[src/rtl/interrupt_sequencer.sv]
// interrupt_sequencer: turns an external interrupt request into the pipeline entry
// micro-sequence (freeze, drain, push PC/CCR, fetch vector, load PC) and tracks ISR
// residency until RTI retires. Non-nesting, one request can be held pending.
// Optional feature macro: INT_CCR_PUSH_EN (defined: CCR is pushed after the PC halves).
module interrupt_sequencer #(
  parameter logic [11:0] VECTOR_ADDR  = 12'h000,
  parameter int unsigned DRAIN_CYCLES = 3
) (
  input  logic        clk,
  input  logic        rst,
  input  logic        int_req,
  input  logic        stall_in,
  input  logic [31:0] pc_in,
  input  logic [2:0]  ccr_in,
  input  logic        rti_done,
  input  logic [15:0] vec_data,
  output logic        freeze_out,
  output logic        push_valid,
  output logic [15:0] push_data,
  output logic [1:0]  push_sel,
  output logic        vec_rd,
  output logic [11:0] vec_addr,
  output logic        pc_load,
  output logic [31:0] pc_load_addr,
  output logic        int_ack,
  output logic        int_active
);

  typedef enum logic [3:0] {
    StIdle,
    StDrain,
    StPushLo,
    StPushHi,
    StPushCcr,
    StVecLo,
    StVecHi,
    StVecWait,
    StJump,
    StInIsr
  } state_e;

  state_e      state;
  logic        pending;
  logic [31:0] saved_pc;
  logic [31:0] vec;
  logic [3:0]  drain_cnt;

`ifdef INT_CCR_PUSH_EN
  logic [2:0]  saved_ccr;
`else
  logic        unused_ccr;
  assign unused_ccr = ^ccr_in;
`endif

  // The vector register is a flop, so the jump target is a registered output.
  assign pc_load_addr = vec;

  // Sequencer: every output is registered, so each branch sets the values for the
  // state it is about to enter.
  always_ff @(posedge clk) begin
    if (rst) begin
      state      <= StIdle;
      pending    <= 1'b0;
      saved_pc   <= '0;
      vec        <= '0;
      drain_cnt  <= '0;
`ifdef INT_CCR_PUSH_EN
      saved_ccr  <= '0;
`endif
      freeze_out <= 1'b0;
      push_valid <= 1'b0;
      push_data  <= '0;
      push_sel   <= '0;
      vec_rd     <= 1'b0;
      vec_addr   <= '0;
      pc_load    <= 1'b0;
      int_ack    <= 1'b0;
      int_active <= 1'b0;
    end else begin
      freeze_out <= 1'b0;
      push_valid <= 1'b0;
      push_data  <= '0;
      push_sel   <= '0;
      vec_rd     <= 1'b0;
      vec_addr   <= '0;
      pc_load    <= 1'b0;
      int_ack    <= 1'b0;
      int_active <= 1'b0;
      if (int_req) pending <= 1'b1;

      unique case (state)
        StIdle: begin
          if (pending && !stall_in) begin
            // A fresh request on the accepting edge stays pending.
            pending    <= int_req;
            saved_pc   <= pc_in;
`ifdef INT_CCR_PUSH_EN
            saved_ccr  <= ccr_in;
`endif
            drain_cnt  <= 4'(DRAIN_CYCLES);
            freeze_out <= 1'b1;
            state      <= StDrain;
          end
        end
        StDrain: begin
          freeze_out <= 1'b1;
          drain_cnt  <= drain_cnt - 4'd1;
          if (drain_cnt <= 4'd1) begin
            push_valid <= 1'b1;
            push_sel   <= 2'd0;
            push_data  <= saved_pc[15:0];
            state      <= StPushLo;
          end
        end
        StPushLo: begin
          freeze_out <= 1'b1;
          push_valid <= 1'b1;
          push_sel   <= 2'd1;
          push_data  <= saved_pc[31:16];
          state      <= StPushHi;
        end
        StPushHi: begin
          freeze_out <= 1'b1;
`ifdef INT_CCR_PUSH_EN
          push_valid <= 1'b1;
          push_sel   <= 2'd2;
          push_data  <= {13'b0, saved_ccr};
          state      <= StPushCcr;
`else
          vec_rd     <= 1'b1;
          vec_addr   <= VECTOR_ADDR;
          state      <= StVecLo;
`endif
        end
`ifdef INT_CCR_PUSH_EN
        StPushCcr: begin
          freeze_out <= 1'b1;
          vec_rd     <= 1'b1;
          vec_addr   <= VECTOR_ADDR;
          state      <= StVecLo;
        end
`endif
        StVecLo: begin
          freeze_out <= 1'b1;
          vec_rd     <= 1'b1;
          vec_addr   <= VECTOR_ADDR + 12'd1;
          state      <= StVecHi;
        end
        StVecHi: begin
          freeze_out <= 1'b1;
          vec[15:0]  <= vec_data;
          state      <= StVecWait;
        end
        StVecWait: begin
          freeze_out <= 1'b1;
          vec[31:16] <= vec_data;
          pc_load    <= 1'b1;
          int_ack    <= 1'b1;
          state      <= StJump;
        end
        StJump: begin
          int_active <= 1'b1;
          state      <= StInIsr;
        end
        StInIsr: begin
          if (rti_done) state <= StIdle;
          else          int_active <= 1'b1;
        end
        default: state <= StIdle;
      endcase
    end
  end

endmodule

[config.mk]
export PLATFORM = ihp-sg13g2
export DESIGN_NAME = interrupt_sequencer
export DESIGN_NICKNAME = d
export VERILOG_FILES = /design/src/rtl/interrupt_sequencer.sv
export SDC_FILE = /design/constraint.sdc
export NUM_CORES = 1
export LEC_CHECK = 0
export BUFFER_PORTS_ARGS = -buffer_cell sg13g2_buf_4
export CORE_MARGIN = 20
export CORE_UTILIZATION = 35
export DETAILED_ROUTE_END_ITERATION = 8
export PLACE_DENSITY = 0.66
export SYNTH_ARGS = -nofsm -noshare
export SYNTH_HDL_FRONTEND = slang
export SYNTH_SLANG_ARGS = --single-unit
[constraint.sdc]
create_clock -name clk -period 2.5 [get_ports clk]
set_input_delay 0.125 -clock clk [delete_from_list [all_inputs] [get_ports clk]]
set_output_delay 0.125 -clock clk [all_outputs]
set_load 0.005 [all_outputs]
# --- After elaboration in Yosys (flattened, before gate mapping) ---
# Index checks and enable logic that the tools add are counted.
totals:
  regBits: 108
  inputBits: 56
  out_inout_bits: 68
  wordCells: 57
classes:
  n_addsub: 1
  order_cmp: 1
  n_eq_ne: 11
  n_mux: 21
  reduce_logical: 9
ops:
  columns: ["cell", "n"]
  rows:
  - ["4-bit one-hot mux with 9 select lines", 1]
  - ["16-bit one-hot mux with 2 select lines", 1]
  - ["16-bit two-way mux", 1]
  - ["4-bit two-way mux", 4]
  - ["4-bit by 3-bit == test with 1-bit output, second input constant", 3]
  - ["1-bit two-way mux", 10]
  - ["4-bit by 2-bit == test with 1-bit output, second input constant", 2]
  - ["4-bit == test, second input constant", 2]
  - ["4-bit one-hot mux with 2 select lines", 1]
  - ["2-bit inequality test, second input constant", 3]
  - ["1-bit one-hot mux with 2 select lines", 3]
  - ["6-bit OR reduction", 1]
  - ["4-bit by 1-bit == test with 1-bit output, second input constant", 1]
  - ["4-bit by 1-bit <= comparator with 1-bit output, second input constant", 1]
  - ["4-bit logical NOT", 1]
  - ["2-bit AND reduction", 2]
  - ["4-bit by 1-bit subtractor with 4-bit output, second input constant", 1]
  - ["3-bit AND reduction", 1]
  - ["2-bit nonzero test", 1]
  - ["2-bit OR reduction", 1]
  - ["1-bit logical AND", 1]
  - ["1-bit logical NOT", 1]

# --- Longest topological paths before layout ---
# Gate-level depths: netlist of run 1.
logic_depth:
  ltp_word: 4
  ltp_mapped: 7
  mapped_depth_nobuf: 4

# --- Least setup slack after synthesis of run 1 ---
# No wires, ideal clock.
synth_timing:
  kind: "flip-flop to flip-flop"
  start: "reg state[1]"
  end: "reg push_data[15]"
  setup_time_ps: 122
  arrival_ps: 985
  path_slack_ps: 1393
  path_stages_with_launch: 7
  n_path_buf: 2
  period_less_slack_ps: 1107
  path_cell_list: "dfrbpq_1 > buf_16 > nand2b_2 > nor4_2 > buf_8 > a22oi_1 > nor2_1"
synth_via:
  elab_chain_len: 2
  elab_cells_between_ends: 3
  cone_classes: "2 x eq/ne; 1 x mux"
synth_rtl:
  columns: ["item", "line", "rtl"]
  rows:
  - ["start: declaration", "42", "state_e state;"]
  - ["start signal: assignment", "62", "state <= StIdle;"]
  - ["start signal: assignment", "102", "state <= StDrain;"]
  - ["start signal: assignment", "112", "state <= StPushLo;"]
  - ["4-bit by 2-bit == test with 1-bit output or 4-bit by 1-bit == test with 1-bit output (tied branches)", "91", "unique case (state)"]
  - ["16-bit one-hot mux with 2 select lines *", "91", null]
  - ["end signal: assignment", "111", "push_data <= saved_pc[15:0];"]
  - ["end signal: assignment", "119", "push_data <= saved_pc[31:16];"]
  - ["end: declaration", "19", "output logic [15:0] push_data,"]
# Every way passes the cells marked *; elsewhere a longest branch is shown, timed or not.
# A chain may end at the register's enable or synchronous reset.

# --- Worst setup path after layout of run 1 ---
layout_timing:
  start: "reg state[2]"
  end: "reg saved_pc[7]"
layout_via:
  elab_chain_len: 2
layout_rtl:
  columns: ["item", "line", "rtl"]
  rows:
  - ["4-bit logical NOT", "91", null]
  - ["2-bit AND reduction (no line)", null, null]
  - ["end signal: assignment", "96", "saved_pc <= pc_in;"]
  - ["end: declaration", "44", "logic [31:0] saved_pc;"]
# No other way between the ends.

==> results of run 1 <==
final cells by class:
cell class	count	area [um^2]	area share (%)
flip-flops and latches	96	4700	42.1
multi-input cells	286	2420	21.7
repair buffers	186	2490	22.3
inverters	4	21.8	0.195
clock buffers	17	749	6.71
tie cells	108	784	7.02
registers in the layout, indices dropped and copies added, names as in the netlist:
| signal | cells |
|---|---|
| pc_load_addr | 32 |
| vec_rd | 1 |
| drain_cnt | 4 |
| int_active | 1 |
| vec_addr | 1 |
| saved_pc | 32 |
| freeze_out | 1 |
| pending | 1 |
| push_data | 16 |
| state | 4 |
| int_ack | 1 |
| push_valid | 1 |
| push_sel | 1 |
placed cells by master, fill, tap and decap left out, drive strengths merged:
master / instances
a21o: 2
a21oi: 70
a221oi: 4
a22oi: 18
and2: 1
and3: 1
buf: 164
dfrbpq: 96
dlygate4sd3: 39
inv: 4
nand2: 132
nand2b: 7
nand3: 3
nor2: 27
nor2b: 3
nor3: 7
nor4: 4
o21ai: 3
or2: 2
or3: 1
tiehi: 96
tielo: 12
xor2: 1
critical path: cells and delay by family, from the launching register on:
kind / cells / cell delay (ns)
compound gates: 1 / 0.08
buf+inv: 2 / 0.38
flops: 1 / 0.23
simple gates: 3 / 0.81
report_power, final:
group / switching, mW / internal [mW]
clock network: 0.444 / 0.957
logic: 0.223 / 0.180
registers: 0.0356 / 2.20
routing by layer:
| layer | vias up | part of all wire (%) | global-route usage [%] |
|---|---|---|---|
| Metal1 | 1922 | - | - |
| Metal2 | 1579 | 50 | 15.1 |
| Metal3 | 63 | 48 | 10.3 |
| Metal4 | 0 | 2.1 | 0.0757 |
| Metal5 | - | 0 | 0 |
synth_stat cells (all sizes together):
library cell / n / area share, %
nand2: 132 / 13
dfrbpq: 96 / 62
a21oi: 70 / 8.3
buf: 44 / 6.1
nor2: 27 / 2.6
a22oi: 18 / 2.6
nand2b: 7 / 0.90
nor3: 7 / 0.93
a221oi: 4 / 0.76
inv: 4 / 0.29
nor4: 4 / 0.71
nand3: 3 / 0.36
nor2b: 3 / 0.36
o21ai: 3 / 0.36
a21o: 2 / 0.33
or2: 2 / 0.24
and2: 1 / 0.12
and3: 1 / 0.17
or3: 1 / 0.17
tiehi: 1 / 0.095
tielo: 1 / 0.095
xor2: 1 / 0.19
cells by family after synthesis:
kind of cell,Yosys count,share of synthesized area [%]
AO/OA/AOI/OAI,97,12.3
XOR/XNOR,1,0.190
buffers and inverters,48,6.40
flip-flops,96,61.7
other,2,0.190
AND/OR/NAND/NOR,188,19.2
timing repair:
action,CTS,global route
setup buffers,0,0
hold buffers,38,1
hold endpoints to repair,41,1
worst max-delay path by stage:
stage / startpoint / endpoint / slack (ns) / cells past startpoint
after floorplan: state[1] / push_data[15] / 1.39 / 6
after detailed placement: state[2] / saved_pc[7] / 0.88 / 6
after global placement: state[2] / saved_pc[7] / 0.92 / 6
after global routing: state[1] / saved_pc[11] / 0.76 / 6
final: state[2] / saved_pc[7] / 0.87 / 6
after CTS: state[2] / saved_pc[7] / 0.87 / 6
==> flow_summary.yaml, run 1 <==
outcome:
  status: "finished with violations"
  failed_checks: "max-fanout violations"
floorplanning:
  initial_core_util_pct: 36.0
  die_h_um: 188
  die_area_mm2: 0.0352
  die_w_um: 188
  num_rows: 38
  core_mm2: 0.0212
  ioPinCount: 124
  n_tap_cell: 0
cells_and_area:
  drive_gt1_share_pct: 18.7
  fin_util_pct: 52.7
  nets: 755
  fin_area_mm2: 0.0112
  diodes: 0
  syn_to_final_growth_pct: 46.4
  fillerInstances: 1147
  stdcell_count: 697
worst_hold_path:
  hold_class: "in -> reg"
  hp-start: "pc_in[19]"
  min_to: "saved_pc[19]"
  holdPathStages: 3
yosys:
  yosysSeqAreaShare_pct: 61.7
  syn_area_mm2: 0.00762
  avgSynthCellArea_um2: 17.6
  ys_types: 30
  syn_inst: 432
  ys_ff_latch: 96
  ys_warn_count: 1
routing:
  metal4WireLength_um: 342
  wl_per_cell_um: 23.0
  ant_nets: 0
  drt-metal2-wl_um: 8030
  first_iter_violations: 172
  wl_um: 16100
  post_drt_via_cell_ratio: 5.11
  wl_metal3_um: 7690
  dr.pass1.iters: 4
  vias: 3564
  drcViolationCount: 0
worst_setup_path:
  cp-start-kind: "flip-flop"
  crit_path_frequent_cell: "buf_1"
  crit_type: "reg -> reg"
  path_cells: "nor4_1 > and2_1 > buf_1 > buf_1 > nand2_1 > a21oi_1"
  r2r-end: "saved_pc[7]"
  cp_max_fo: 8
  r2r_cells: 6
  endpoint_kind: "flip-flop"
  cp.required_ns: 2.67
  worstPathArrival_ns: 1.80
  max_stage_delay_ns: 0.45
  r2r_slack_ns: 0.87
  critPathSlowestCell: "nor4_1"
  r2r-start: "state[2]"
clock_tree:
  cts_sinks: 96
  cts-root-buf: "buf_8"
  clkTransAtPathRegs_ns: 0.03
  clk_path_buf_depth: 2
  cts_tree: "done"
  cts_resized: 0
  cts_buffers: 17
  htree_levels: 4
  clk_latency_ns: 0.30
sta:
  rsz0062_at_grt: "no"
  max_slew.worst_pin.slew_ns: 0.506
  fin_crit_ns: 1.63
  fmax_mhz: 613
  hold_slack_ns: 0.00465
  finClkSkew_ns: 0.00352
  maxSlewHeadroom_pct: 79.8
  fin_ws_ns: 0.868
  finalMaxSlewViolations: 0
  setup_viol: 0
  hold_violations: 0
  drv_fanout: 1
  fin_setup_tns_ns: 0
  fin_crit_sh_pct: 65.3
pwr:
  powerDensity_mw_per_mm2: 361
  vdd_ir_drop_max_v: 0.00304
  p_leak_nw: 709
  power.total_mw: 4.04
placed_design:
  dp_cells: 641
  post-place-ws_ns: 0.879
  place_area_mm2: 0.00978
  io_buffer_count: 108
  dp.final_hpwl_um: 12900
  routabilityCongestion: 0.562
grt:
  grt_pass1_vias: 3774
  grtUsageTotal_pct: 6.24
  grt_pass1_wl_um: 25100
  antenna_found_initial: 0
  grt_max_degree: 17
  grt.overflow.total: 0
job:
  drv_cap: 0
No activity file was read; power rests on OpenSTA's default activity.
==> run 2, diff against run 1 <==
PLACE_DENSITY = 0.68   (was 0.66)
clock period = 1.3 ns   (was 2.5 ns; I/O delays follow)
==> run 2 against run 1 <==
The flow still finishes with violations (max-fanout violations). Worst hold slack improved by 0.024 ns. Routed wire length up 2.9%. Core utilization up 1.5 points. Fmax grew 35%. First-iteration DRC count fell by 49%. Via count increased by 1.2%. Non-clock buffer count increased by 26. Sequential share of layout area shrank 1.1 points. Largest cell class unchanged. Highest routed layer unchanged.
==> flow_summary.yaml, run 2 (same netlist as run 1, synthesis figures left out) <==
cells_and_area:
  final_common_cell: "nand2_1"
  fillerInstances: 1148
  drive_gt1_share_pct: 19.1
  nets: 781
  syn_to_final_growth_pct: 50.5
  layout_common_cells: "131 x nand2_1, 108 x buf_4, 96 x dfrbpq_1, 96 x tiehi, 70 x a21oi_1"
  diodes: 0
worst_setup_path:
  crit_type: "reg -> reg"
  timing.critical_path.buf_inv: 2
  critPathSlowestCell: "dfrbpq_1"
  endpoint_kind: "flip-flop"
  max_stage_delay_ns: 0.24
  worstPathArrival_ns: 1.37
  crit_path_frequent_cell: "buf_1"
  cp-start-kind: "flip-flop"
  path_cells: "nor4_1 > buf_1 > nand2_2 > buf_1 > nand2_1 > a21oi_1"
  cp_max_fo: 8
  cp.required_ns: 1.47
  critPathTopFamily: "simple AND/OR/NAND/NOR gates"
sta:
  max_slew.worst_pin.slew_ns: 0.238
  hold_violations: 0
  maxSlewHeadroom_pct: 90.5
  setup_viol: 0
  fin_setup_tns_ns: 0
  fmax_mhz: 829
  drv_fanout: 1
  finalMaxSlewViolations: 0
  finClkSkew_ns: 0.00669
  hold_slack_ns: 0.0282
  fin_crit_ns: 1.21
  fin_crit_sh_pct: 92.8
placed_design:
  io_buffer_count: 108
  dp.final_hpwl_um: 12900
  routabilityCongestion: 0.569
clock_tree:
  clk_latency_ns: 0.29
  cts_tree: "done"
  clkTransAtPathRegs_ns: 0.03
  cts_buffers: 17
  htree_levels: 4
  cts_sinks: 96
  cts-root-buf: "buf_8"
  clk_path_buf_depth: 2
routing:
  wl_metal3_um: 7810
  post_drt_via_cell_ratio: 4.99
  metal4WireLength_um: 192
  dr.pass1.iters: 4
  wl_per_cell_um: 22.8
  drt-metal2-wl_um: 8510
  wl_um: 16500
  drcViolationCount: 0
  ant_nets: 0
  first_iter_violations: 88
  vias: 3606
floorplanning:
  ioPinCount: 124
  initial_core_util_pct: 36.0
  n_tap_cell: 0
  core_mm2: 0.0212
  die_area_mm2: 0.0352
  die_h_um: 188
  die_w_um: 188
  num_rows: 38
grt:
  grt_pass1_wl_um: 25500
  grtUsageTotal_pct: 6.30
  grt.overflow.total: 0
  antenna_found_initial: 0
  grt_max_degree: 17
  grt_pass1_vias: 3882
pwr:
  vdd_ir_drop_max_v: 0.0135
  p_leak_nw: 693
  powerDensity_mw_per_mm2: 684
outcome:
  status: "finished with violations"
  failed_checks: "max-fanout violations"
worst_hold_path:
  hold_class: "in -> reg"
job:
  drv_cap: 0
## run 2: changes by cell type in the layout (fill, tap and decap cells not counted)
cell           change
buf_8              +1
buf_1              +9
buf_2              +6
dlygate4sd3_1     +10
and2_2             +1
and2_1             -1
## run 2: cell type report
class	instances	area, um^2	share of cell area (%)
Clock buffer	17	749	6.53
Inverter	4	21.8	0.190
Multi-Input combinational cell	286	2420	21.1
Sequential cell	96	4700	41.0
Tie cell	108	784	6.83
Timing Repair Buffer	212	2790	24.4
## run 2: path summary, 6_finish.rpt
kind                       end  slack [ns]    startpoint  depth (start not counted)
hold reg to reg   saved_pc[21]        0.30  saved_pc[21]                          2
hold / removal        state[3]        0.03      stall_in                          3
setup / recovery   saved_pc[4]        0.09      state[1]                          6
setup reg to reg   saved_pc[4]        0.09      state[1]                          6
## run 2: layer usage
metal | up-vias | track usage (%) | share of wire, %
Metal3 | 43 | 10.8 | 47
Metal1 | 1972 | - | -
Metal2 | 1591 | 14.8 | 52
Metal5 | - | 0 | 0
Metal4 | 0 | 0 | 1.2
## run 2: where the power goes
group | switching (mW) | internal [mW]
Clock | 0.859 | 1.84
Sequential | 0.0711 | 4.22
Combinational | 0.437 | 0.413
## run 2: tightest hold or removal path, cell delays in order
cell	delay, ns
buf_4	0.07
nand2b_1	0.08
a221oi_1	0.07
## run 2: through the flow
step                instance area (um^2)  util (%)  std cells  total power, mW  setup slack (ns)
floorplan                           8390         -        538             4.83             0.193
global placement                    9880      46.7        653             5.03            0.0839
detailed placement                  9880      46.7        653             5.05            0.0753
CTS                                11400      54.0        719             7.88            0.0774
global route                       11500      54.2        723             8.10           -0.0144
finish                             11500      54.2        723             7.84            0.0939
## run 2: what timing repair did
item	CTS	global route
endpoints found under the hold margin	65	0
hold buffers	49	0
setup buffers	0	4
setup endpoints to repair	0	11
resized for setup	0	1
